--- src/rtl/occ_mem_arbiter.sv ---
// Round-robin arbiter that lets N_CH search engines share one Occ memory read port.
// Optional read watchdog is built only when OCC_TIMEOUT_EN is defined.
module occ_mem_arbiter #(
  parameter int unsigned N_CH    = 4,
  parameter int unsigned ADDR_W  = 8,
  parameter int unsigned DATA_W  = 32,
  parameter int unsigned TIMEOUT = 16
) (
  input  logic                   clk,
  input  logic                   rst_n,
  input  logic [N_CH-1:0]        ch_req,
  input  logic [N_CH*ADDR_W-1:0] ch_addr,
  output logic [N_CH-1:0]        ch_gnt,
  output logic [N_CH-1:0]        ch_rvalid,
  output logic [DATA_W-1:0]      ch_rdata,
  output logic                   ch_rerr,
  output logic                   ce_rom_Occ_o,
  output logic [ADDR_W-1:0]      addr_rom_Occ_o,
  input  logic [DATA_W-1:0]      data_Occ_i,
  input  logic                   data_valid_i
);

  localparam int unsigned IdW = $clog2(N_CH);

  typedef enum logic [0:0] {StIdle, StWait} state_e;

  state_e              state_q, state_d;
  logic [IdW-1:0]      ptr_q, ptr_d;
  logic [IdW-1:0]      id_q, id_d;
  logic [N_CH-1:0]     gnt_q, gnt_d;
  logic [N_CH-1:0]     rvalid_q, rvalid_d;
  logic [DATA_W-1:0]   rdata_q, rdata_d;
  logic                rerr_q, rerr_d;
  logic                ce_q, ce_d;
  logic [ADDR_W-1:0]   addr_q, addr_d;

  logic                found;
  logic [IdW-1:0]      sel;
  logic [IdW-1:0]      idx;

`ifdef OCC_TIMEOUT_EN
  logic [7:0] wd_q, wd_d;
  logic       wd_expired;
  assign wd_expired = (wd_q == 8'(TIMEOUT - 1));

  always_ff @(posedge clk or negedge rst_n) begin
    if (!rst_n) wd_q <= '0;
    else        wd_q <= wd_d;
  end
`else
  logic unused_timeout;
  assign unused_timeout = ^TIMEOUT;
`endif

  // Search starts at the round-robin pointer and wraps modulo N_CH.
  always_comb begin
    found = 1'b0;
    sel   = ptr_q;
    idx   = '0;
    for (int i = 0; i < int'(N_CH); i++) begin
      idx = IdW'((int'(ptr_q) + i) % int'(N_CH));
      if (!found && ch_req[idx]) begin
        found = 1'b1;
        sel   = idx;
      end
    end
  end

  always_comb begin
    state_d  = state_q;
    ptr_d    = ptr_q;
    id_d     = id_q;
    gnt_d    = '0;
    rvalid_d = '0;
    rdata_d  = rdata_q;
    rerr_d   = rerr_q;
    ce_d     = ce_q;
    addr_d   = addr_q;
`ifdef OCC_TIMEOUT_EN
    wd_d     = wd_q;
`endif
    case (state_q)
      StIdle: begin
        if (found) begin
          id_d       = sel;
          addr_d     = ch_addr[sel*ADDR_W +: ADDR_W];
          gnt_d[sel] = 1'b1;
          ce_d       = 1'b1;
          ptr_d      = (sel == IdW'(N_CH - 1)) ? '0 : sel + 1'b1;
          state_d    = StWait;
`ifdef OCC_TIMEOUT_EN
          wd_d       = '0;
`endif
        end
      end
      StWait: begin
        // A valid strobe in the expiry cycle still wins over the watchdog.
        if (data_valid_i) begin
          rdata_d        = data_Occ_i;
          rerr_d         = 1'b0;
          rvalid_d[id_q] = 1'b1;
          ce_d           = 1'b0;
          state_d        = StIdle;
        end
`ifdef OCC_TIMEOUT_EN
        else if (wd_expired) begin
          rdata_d        = '0;
          rerr_d         = 1'b1;
          rvalid_d[id_q] = 1'b1;
          ce_d           = 1'b0;
          state_d        = StIdle;
        end else begin
          wd_d = wd_q + 8'd1;
        end
`endif
      end
      default: state_d = StIdle;
    endcase
  end

  always_ff @(posedge clk or negedge rst_n) begin
    if (!rst_n) begin
      state_q  <= StIdle;
      ptr_q    <= '0;
      id_q     <= '0;
      gnt_q    <= '0;
      rvalid_q <= '0;
      rdata_q  <= '0;
      rerr_q   <= 1'b0;
      ce_q     <= 1'b0;
      addr_q   <= '0;
    end else begin
      state_q  <= state_d;
      ptr_q    <= ptr_d;
      id_q     <= id_d;
      gnt_q    <= gnt_d;
      rvalid_q <= rvalid_d;
      rdata_q  <= rdata_d;
      rerr_q   <= rerr_d;
      ce_q     <= ce_d;
      addr_q   <= addr_d;
    end
  end

  assign ch_gnt         = gnt_q;
  assign ch_rvalid      = rvalid_q;
  assign ch_rdata       = rdata_q;
  assign ch_rerr        = rerr_q;
  assign ce_rom_Occ_o   = ce_q;
  assign addr_rom_Occ_o = addr_q;

endmodule

--- config.mk ---
export PLATFORM = asap7
export DESIGN_NAME = occ_mem_arbiter
export DESIGN_NICKNAME = d
export VERILOG_FILES = /design/src/rtl/occ_mem_arbiter.sv
export SDC_FILE = /design/constraint.sdc
export NUM_CORES = 1
export LEC_CHECK = 0
export ABC_AREA = 1
export BUFFER_PORTS_ARGS = -buffer_cell BUFx2_ASAP7_75t_R
export CORE_UTILIZATION = 30
export CORNER = TC
export CTS_CLUSTER_SIZE = 14
export DETAILED_ROUTE_END_ITERATION = 16
export PLACE_DENSITY = 0.5
export SYNTH_ARGS = -nofsm -noshare
export SYNTH_HDL_FRONTEND = slang
export SYNTH_SLANG_ARGS = --single-unit
export TNS_END_PERCENT = 20
--- constraint.sdc ---
# times in ps, capacitances in fF
create_clock -name clk -period 390 [get_ports clk]
set_clock_uncertainty 5 [all_clocks]
set_input_delay 39 -clock clk [delete_from_list [all_inputs] [get_ports clk]]
set_output_delay 39 -clock clk [all_outputs]
set_load 2 [all_outputs]
Word-level counts from Yosys, hierarchy flattened
Index checks and enable logic that the tools add are counted.
{"block": "classes", "addsub": 4, "n_mul": 0, "n_div": 0, "magnitude_cmp": 8, "n_eq_ne": 3, "shifts": 1, "n_mux": 30, "bitwise_logic": 1, "reduce_logical": 11}
{"operator": "$shiftx A32 B6 Y8", "count": 1}
{"operator": "$lt A2 B3 Y1 const B", "count": 6}
{"operator": "$mux W4", "count": 4}
{"operator": "$mux W1", "count": 14}
{"operator": "$bmux W1 S2", "count": 4}
{"operator": "$mux W2", "count": 4}
{"operator": "$reduce_and A2 Y1", "count": 3}
{"operator": "$logic_and A1 B1 Y1", "count": 5}
{"operator": "$add A2 B1 Y2 const B", "count": 2}
{"operator": "$add A2 B2 Y2 const B", "count": 2}
{"operator": "$demux W1 S2", "count": 2}
{"operator": "$ge A2 B1 Y1 const B", "count": 2}
{"operator": "$ne A2 B2 Y1 const B", "count": 2}
{"operator": "$pmux W1 S2", "count": 2}
{"operator": "$logic_not A1 Y1", "count": 3}
{"operator": "$eq A2 B2 Y1 const B", "count": 1}
{"operator": "$not A1 Y1", "count": 1}
{"block": "totals", "register_bits": 54, "latchBits": 0, "ramBits": 0, "romBits": 0, "input_bits": 71, "out_inout_bits": 50, "wordCells": 66, "memories": 0}

Longest topological paths before layout
Gate-level depths: netlist (run 1).
{"block": "logic_depth", "depth_word": 18, "mapped_depth": 15, "depth_no_buf": 13}

Worst setup path before layout (run 1)
OpenSTA, ideal clock, no wires.
{"block": "synth_path", "kind": "register to register", "start": "register ptr_q[1]", "end": "register ptr_q[1]", "setup_time_ps": 19.8, "arrival_time_ps": 343.5, "t_required_ps": 365.2, "slack_ps": 21.7, "path_stages_with_launch": 13, "path_buffers": 2, "period_less_slack_ps": 368.3, "path_cell_list": "DFFASRHQNx1 BUFx6f XOR2x2 OAI21x1 NAND2x2 NOR2x2 NAND2x1 NOR2x1 AOI21x1 OAI21x1 BUFx3 AO21x1 NOR2x2"}
{"block": "synth_via", "elab_chain_len": 14, "elab_cells_between_ends": 28, "classes_between": "add/sub (4); eq/ne (1); mux (16); reduce/logical (7)"}
{"item": "start, declared", "line_no": "28", "source": "logic [IdW-1:0] ptr_q, ptr_d;"}
{"item": "start signal, assigned", "line_no": "134", "source": "ptr_q <= ptr_d;"}
{"item": "parallel branches: the longest is 14 deep, another holds $add A2 B1 Y2"}
Parallel ways; which one is timed is not known. The select of a mux whose other input is x is not followed.
A chain may end at the register's enable or synchronous reset.

Final worst setup path (run 1)
{"block": "layout_path", "start": "register ptr_q[0]", "end": "register ptr_q[1]"}
The elaborated chain is that of the path after synthesis.

==> flow_summary.toml, run 1 <==
[synth]
async_flop_share_pct = 100
netlist_instances = 363
synth_top_cell_by_area = "DFFASRHQNx1"
yosysMostFrequentCell = "INVx1"
avgSynthCellArea_um2 = 0.133
synth_seq_cells = 54
yosys.cell_types.count = 25
synth_top_cell_area_share_pct = 42.6
ys.warnings.count = 1
synthFlopType = "DFFASRHQNx1"
synth_area_um2 = 48.1
yosysSeqAreaShare_pct = 42.6
synthTopCellsByCount = "INVx1, NOR2x1, OAI21x1"
synth_top_cells_by_area = "DFFASRHQNx1, OAI21x1, NOR2x1"

[route]
wl_m2_um = 431
first_pass_iters = 2
viasPerCell = 5.43
wl_m4_um = 109
highest_layer = "M5"
wl_m3_um = 475
final_antenna_net_count = 0
avgRoutedWirePerCell_um = 1.56
route.detailed.drc = 0
routed_wl_um = 1050
dr.first_iter.drc_count = 52
num_vias = 3663

[setup_path]
path_max_fanout = 7
cp.arrival_ps = 417
endpoint_kind = "flop"
cp-start-kind = "flop"
criticalPathCategory = "reg2reg"
cp_data_required_time_ps = 431

[placement]
dpl.hpwl_um = 813
portBuffers = 119
pre_cts_ws_ps = -17.9
gp_congestion = 0.520
post-place-cells = 623

[layout]
fillCellCount = 852
diodes = 0
nNetsFinal = 652
stdcell_count = 674
drive_gt1_share_pct = 35.7
final_core_util_pct = 41.9
area_growth_pct = 36.8

[power]
pwr-share-comb_pct = 69.6
total_power_mw = 1.39
swShare_pct = 49.5
clock_power_share_pct = 6.7
seqPwrFrac_pct = 23.8
p_sw_uw = 688
internal_power_uw = 701
power_density_mw_per_mm2 = 21100
ir_drop_mv = 7.37
p_leak_nw = 42.1

[timing]
fmax_ghz = 2.66
finalHoldViolCount = 0
tns_ps = 0
timing.final.crit_share_pct = 96.4
setup-violations-final = 0
rsz0062_at_grt = "false"
max_slew_margin_pct = 23.5
fin_ws_ps = 14.2
period_minus_slack_ps = 376
tightest_slew_ps = 245
drv_slew = 0

[global_routing]
grt_pass1_wl_um = 1740
grt_usage_pct = 6.19
grt_overflow = 0
grt_max_degree = 55
grt_pass1_vias = 3610

[floorplan]
start_util_pct = 30.6
die_area_um2 = 215
coreArea_um2 = 157
io_pins = 121
die-width_um = 14.7
rows = 46
die_h_um = 14.7

[clocking]
clk_pin_slew_ps = 32
cts-root-buf = "BUFx4"
insertion_delay_ps = 60
numCtsBuffers = 5
clock_path_buffers = 2
cts.sinks = 54
cts_tree = "built"
htreeDepth = 2

[hold_path]
hold_path.class = "in2reg"

[outcome]
status = "finished clean"

[run]
maxCapViolCount = 0
## stage by stage
stage          cell area [um^2]  hold WS, ps
2_1_floorplan              50.4         12.8
3_3_place_gp               61.4         50.7
3_5_place_dp               61.4         50.8
4_1_cts                    65.0        0.328
5_1_grt                    65.8        0.382
6_report                   65.8         1.83
## power by group through the flow
| stage | combinational [mW] | clock, mW | sequential (mW) |
|---|---|---|---|
| after floorplan | 0.759 | 0 | 0.323 |
| after global placement | 0.913 | 0 | 0.339 |
| after detailed placement | 0.917 | 0 | 0.340 |
| after CTS | 0.933 | 0.0965 | 0.331 |
| after global routing | 1.02 | 0.101 | 0.337 |
| final | 0.967 | 0.0924 | 0.330 |
## flip-flops by register name, summed over array words and instances, names as in the netlist
name            cells
ch_rdata           32
ce_rom_Occ_o        1
id_q                2
state_q             1
ch_rvalid           4
ch_gnt              4
ptr_q               2
addr_rom_Occ_o      8
## cells in the final DEF, fill, tap and decap left out, drive strengths merged, types with 4 or more instances in the layout
cell type and instances:
TIEHI 54, NAND3 13, AOI21 6, AND3 4, BUF 180, NAND2 24
OAI21 55, INV 75, NOR2 62, AND2 8, AO21 43, DFFASRHQN 54
## timing repair
| item | in CTS | in global routing |
|---|---|---|
| cloned | 0 | 1 |
| hold buffers | 35 | 0 |
| gates resized for setup | 0 | 8 |
| setup buffers | 1 | 6 |
| pin swaps | 0 | 3 |
| endpoints found under the setup margin | 11 | 8 |
| hold endpoints to repair | 34 | 0 |
## area by class of cell
class                      count  area [um^2]  share of cell area (%)
tap                           92         2.68                    4.08
clock inverter                 2        0.190                   0.288
clock buffer                   6        0.714                    1.09
timing repair buffer         174         13.2                    20.0
timing repair inverter         1       0.0583                  0.0886
multi-input combinational    218         22.8                    34.7
inverter                      72         3.25                    4.94
sequential                    54         20.5                    31.1
tie                           55         2.41                    3.66
## cell families (layout without fill, tap and decap cells)
logic type                after synthesis  in the layout  share of synthesized area [%]
other                                   2             55                          0.182
DFF                                    54             54                           42.6
xor gates and xnor gates                2              2                          0.667
and+or+nand+nor                       112            112                           24.1
buffers and inverters                  89            255                           9.88
AOI/OAI and AO/OA                     104            104                           22.6
## worst max-delay path, cell delays in order, from the launching register on
cell         delay [ps]
DFFASRHQNx1          63
BUFx6f               24
BUFx3                27
NAND2x2              14
AOI21x1              17
INVx1                17
NAND2x2              22
NOR2x2               24
NAND3x2              23
NOR2x1               14
INVx1                12
OAI21x1              25
BUFx3                32
AO21x1               28
NOR2x2               10
## final timing paths
check | start | endpoint | slack, ps | cells past startpoint
min in group asynchronous | rst_n | ch_rdata[14] | 22 | 1
worst max register to register | ptr_q[0] | ptr_q[1] | 14 | 14
worst max-delay path | ptr_q[0] | ptr_q[1] | 14 | 14
worst min register to register | ce_rom_Occ_o | ce_rom_Occ_o | 52 | 1
max in group asynchronous | rst_n | ch_rdata[27] | 313 | 1
worst min-delay path | ch_addr[15] | addr_rom_Occ_o[7] | 2 | 5
## metal layers
layer | up-vias | GRT usage [%]
M7 | - | 0
M1 | 1499 | -
M6 | 0 | 0
M4 | 46 | 2.51
M2 | 1944 | 14.6
M3 | 174 | 11.7
M5 | 0 | 1.53
No activity file was read; power rests on OpenSTA's default activity.
==> run 2: changes to the inputs <==
Settings changed: CELL_PAD_IN_SITES_DETAIL_PLACEMENT set to 1, CELL_PAD_IN_SITES_GLOBAL_PLACEMENT set to 2, PLACE_DENSITY 0.5 to 0.73, SETUP_SLACK_MARGIN set to 2.0.
==> flow_summary.toml, run 2 (synthesis results as in run 1) <==
[route]
first_pass_iters = 2
routed_wl_um = 1070
num_vias = 3674
avgRoutedWirePerCell_um = 1.60
final_antenna_net_count = 0
route.detailed.drc = 0
dr.first_iter.drc_count = 89
viasPerCell = 5.48

[timing]
setup-violations-final = 0
fmax_ghz = 2.67
period_minus_slack_ps = 375
finalHoldViolCount = 0
fin_ws_ps = 14.9
tightest_slew_ps = 247
rsz0062_at_grt = "false"
timing.final.crit_share_pct = 96.2
holdWs_ps = 3.95
max_slew_margin_pct = 22.7
drv_slew = 0

[floorplan]
start_util_pct = 30.6
die_h_um = 14.7
die-width_um = 14.7
die_area_um2 = 215
coreArea_um2 = 157
io_pins = 121
rows = 46

[power]
power_density_mw_per_mm2 = 20900
ir_drop_mv = 5.25
p_leak_nw = 42.0

[layout]
largest_reg_flops = 32
nNetsFinal = 648
area_growth_pct = 36.4
final_cell_mix = "BUFx2, INVx1, NOR2x1"
stdcell_count = 670
final_common_cell = "BUFx2"
fillCellCount = 1054
diodes = 0
drive_gt1_share_pct = 35.3
final_core_util_pct = 41.8

[setup_path]
reg2regPathDepth = 12
criticalPathCategory = "reg2reg"
endpoint_kind = "flop"
cp_data_required_time_ps = 428
path_max_fanout = 11
cp-start-kind = "flop"
cp.arrival_ps = 413

[placement]
portBuffers = 119
dpl.hpwl_um = 863
post-place-cells = 624
gp_congestion = 0.527
pre_cts_ws_ps = -8.61

[global_routing]
grt_pass1_vias = 3704
grt_usage_pct = 6.24
grt_max_degree = 55
grt_overflow = 0
grt_pass1_wl_um = 1770

[clocking]
clk_pin_slew_ps = 29
insertion_delay_ps = 58
numCtsBuffers = 5
clock_path_buffers = 2
cts-root-buf = "BUFx4"
htreeDepth = 2
cts.sinks = 54
cts_tree = "built"

[hold_path]
hold_path.class = "in2reg"
min_path_cells = 5

[outcome]
status = "finished clean"

[run]
maxCapViolCount = 0
-- run 2: changes by cell type in the layout (fill, tap and decap cells not counted) --
cell | previous run | this run
BUFx8 | 0 | 1
BUFx6f | 3 | 4
INVx5 | 1 | 0
BUFx4f | 0 | 1
BUFx3 | 16 | 13
INVx2 | 1 | 0
INVx4 | 2 | 0
BUFx5 | 1 | 0
INVx3 | 2 | 3
-- run 2: where the power goes --
part           leakage, nW  total (mW)  internal [mW]  switching [mW]
logic                 31.6       0.945          0.380           0.566
registers             9.12       0.330          0.272          0.0581
clock network         1.21      0.0948         0.0452          0.0496
-- run 2: worst max-delay path, cell delays in order, from the launching register on --
cell,delay [ps]
DFFASRHQNx1,68
BUFx6f,27
XOR2x2,47
OAI21x1,21
NAND2x2,27
NOR2x2,24
NAND3x2,24
NOR2x1,14
INVx1,12
OAI21x1,19
INVx3,26
BUFx3,25
AO21x1,17
-- run 2: per-layer routing --
layer  wire (um)  vias up  GRT usage, %
M7             0        -             0
M4           107       53          2.55
M6             0        0             0
M3           480      166          11.9
M2           441     1964          14.2
M5            46        0          2.00
M1             -     1491             -
-- run 2: timing repair --
action,4_1_cts,5_1_grt
pin swaps,0,1
endpoints found under the hold margin,33,0
endpoints found under the setup margin,8,8
hold buffers,34,0
setup buffers,2,2
gates resized for setup,0,3
-- run 2: cell type report --
| class | count | area (um^2) | area share (%) |
|---|---|---|---|
| tie cells | 55 | 2.41 | 3.67 |
| repair buffers | 171 | 13.0 | 19.8 |
| well taps | 92 | 2.68 | 4.09 |
| clock buffers | 8 | 0.962 | 1.47 |
| inverters | 72 | 3.24 | 4.93 |
| flip-flops and latches | 54 | 20.5 | 31.2 |
| multi-input cells | 218 | 22.8 | 34.8 |
-- run 2: worst paths after layout --
path / startpoint / to / slack, ps
min reg2reg: ce_rom_Occ_o / ce_rom_Occ_o / 54
max reg2reg: ptr_q[0] / id_q[1] / 15
min in group asynchronous: rst_n / ch_rdata[14] / 18
min: ch_addr[15] / addr_rom_Occ_o[7] / 4
max: ptr_q[0] / id_q[1] / 15
max in group asynchronous: rst_n / ch_rdata[28] / 312
-- run 2: per-stage QoR --
stage / area [um^2] / power (mW) / setup TNS, ps
global route: 65.6 / 1.44 / 0
global placement: 61.6 / 1.26 / 0
detailed placement: 61.6 / 1.26 / -49.4
CTS: 65.3 / 1.37 / 0
floorplan: 50.4 / 1.08 / 0
finish: 65.6 / 1.37 / 0
==> run 3: changes to the inputs <==
--- a/config.mk
+++ b/config.mk
@@ -9,4 +9,2 @@
 export BUFFER_PORTS_ARGS = -buffer_cell BUFx2_ASAP7_75t_R
-export CELL_PAD_IN_SITES_DETAIL_PLACEMENT = 1
-export CELL_PAD_IN_SITES_GLOBAL_PLACEMENT = 2
 export CORE_UTILIZATION = 30
@@ -15,3 +13,4 @@
 export DETAILED_ROUTE_END_ITERATION = 16
-export PLACE_DENSITY = 0.73
+export GPL_TIMING_DRIVEN = 1
+export PLACE_DENSITY = 0.5
 export SETUP_SLACK_MARGIN = 2.0
--- a/constraint.sdc
+++ b/constraint.sdc
@@ -5,2 +5,2 @@
 set_output_delay 39 -clock clk [all_outputs]
-set_load 2 [all_outputs]
+set_load 0.5 [all_outputs]
==> flow_summary.toml, run 3 (synthesis results as in run 1) <==
[placement]
gp_congestion = 0.520
portBuffers = 119
pre_cts_ws_ps = -17.9
dpl.hpwl_um = 813
postPlaceCellArea_um2 = 61.4

[route]
avgRoutedWirePerCell_um = 1.56
routed_wl_um = 1050
final_antenna_net_count = 0
num_vias = 3665
highest_layer = "M5"
dr.first_iter.drc_count = 52
wl_m4_um = 108
wl_m3_um = 475
viasPerCell = 5.44
first_pass_iters = 2
route.detailed.drc = 0
wl_m2_um = 432

[setup_path]
cp.arrival_ps = 417
rr_startpoint = "ptr_q[0]"
regToRegEndpoint = "ptr_q[1]"
worstSetupStartpoint = "ptr_q[0]"
cp_cell_sequence = "BUFx6f -> BUFx3 -> NAND2x2 -> AOI21x1 -> INVx1 -> NAND2x2 -> NOR2x2 -> NAND3x2 -> NOR2x1 -> INVx1 -> OAI21x1 -> BUFx3 -> AO21x1 -> NOR2x2"
cp-start-kind = "flop"
setup.worst_path.end = "ptr_q[1]"
reg2regPathDepth = 14
criticalPathCategory = "reg2reg"
cp_data_required_time_ps = 431
endpoint_kind = "flop"
path_max_fanout = 7
reg2reg_slack_ps = 14
slowest_stage = "DFFASRHQNx1"
cpPeakStageDelay_ps = 63

[floorplan]
coreArea_um2 = 157
die_area_um2 = 215
io_pins = 121
die_h_um = 14.7
start_util_pct = 30.6
die-width_um = 14.7
rows = 46

[layout]
final_cell_mix = "BUFx2, INVx1, NOR2x1"
diodes = 0
area_growth_pct = 36.9
final_common_cell = "BUFx2"
drive_gt1_share_pct = 35.7
nNetsFinal = 652
largest_reg_flops = 32
fin_area_um2 = 65.8

[clocking]
clk_pin_slew_ps = 32
cts-root-buf = "BUFx4"
cts_tree = "built"
htreeDepth = 2
clock_path_buffers = 2
cts.sinks = 54
numCtsBuffers = 5
insertion_delay_ps = 60

[timing]
setup-violations-final = 0
fin_ws_ps = 14.2
drv_slew = 0
timing.final.crit_share_pct = 96.4
fmax_ghz = 2.66
finalHoldViolCount = 0
rsz0062_at_grt = "true"
tns_ps = 0
tightest_slew_ps = 244
period_minus_slack_ps = 376
max_slew_margin_pct = 23.6

[global_routing]
grt_overflow = 0
grt_max_degree = 55
grt_pass1_vias = 3610
grt_pass1_wl_um = 1740
grt_usage_pct = 6.19

[hold_path]
hold_path.class = "in2reg"
hold_start = "ch_addr[15]"

[run]
maxCapViolCount = 0

[outcome]
status = "finished clean"
run 3: cell count changes in the layout (fill, tap and decap cells not counted), sizes merged:
cell,before,now
INV,72,75
BUF,179,180
run 3: final cells by class:
cell class | instances | area (um^2)
clock buffers | 6 | 0.714
clock inverters | 2 | 0.190
fillers | 851 | 91.1
inverters | 72 | 3.25
multi-input cells | 218 | 22.8
flip-flops and latches | 54 | 20.5
well taps | 92 | 2.68
tie cells | 55 | 2.41
repair buffers | 174 | 13.2
repair inverters | 1 | 0.0583
run 3: through the flow:
stage | std cells | hold WS (ps) | util [%]
finish | 674 | 1.84 | 41.9
global route | 674 | 0.382 | 41.9
global placement | 623 | 50.7 | 39.1
floorplan | 416 | 12.8 | -
CTS | 667 | 0.328 | 41.4
detailed placement | 623 | 50.8 | 39.1
run 3: routing by layer:
layer	global-route usage, %	vias up
M7	0	-
M5	1.53	0
M2	14.6	1946
M1	-	1499
M4	2.51	46
M6	0	0
M3	11.7	174
run 3: critical path: cells and delay by family (launching register included):
family          cells  cell delay (ps)
compound gates      3               69
buf+inv             5              112
flops               1               63
simple gates        6              108
run 3: what timing repair did:
action / in CTS / in global routing
setup endpoints to repair: 11 / 8
pin swaps: 0 / 3
hold buffers: 35 / 0
gates resized for setup: 0 / 9
setup buffers: 1 / 6
cloned: 0 / 1
endpoints found under the hold margin: 34 / 0
run 3: worst min path at each step:
stage	to	slack, ps	depth (start not counted)
2_1_floorplan	addr_rom_Occ_o[0]	13	0
3_3_place_gp	state_q	51	2
3_5_place_dp	state_q	51	2
4_1_cts	addr_rom_Occ_o[0]	0.3	5
5_1_grt	addr_rom_Occ_o[0]	0.4	5
6_report	addr_rom_Occ_o[7]	2	5
Power of run 3 is left out: the tool's default activity adds up to more than one toggle a clock period on the data nets, which glitch-free logic cannot reach.
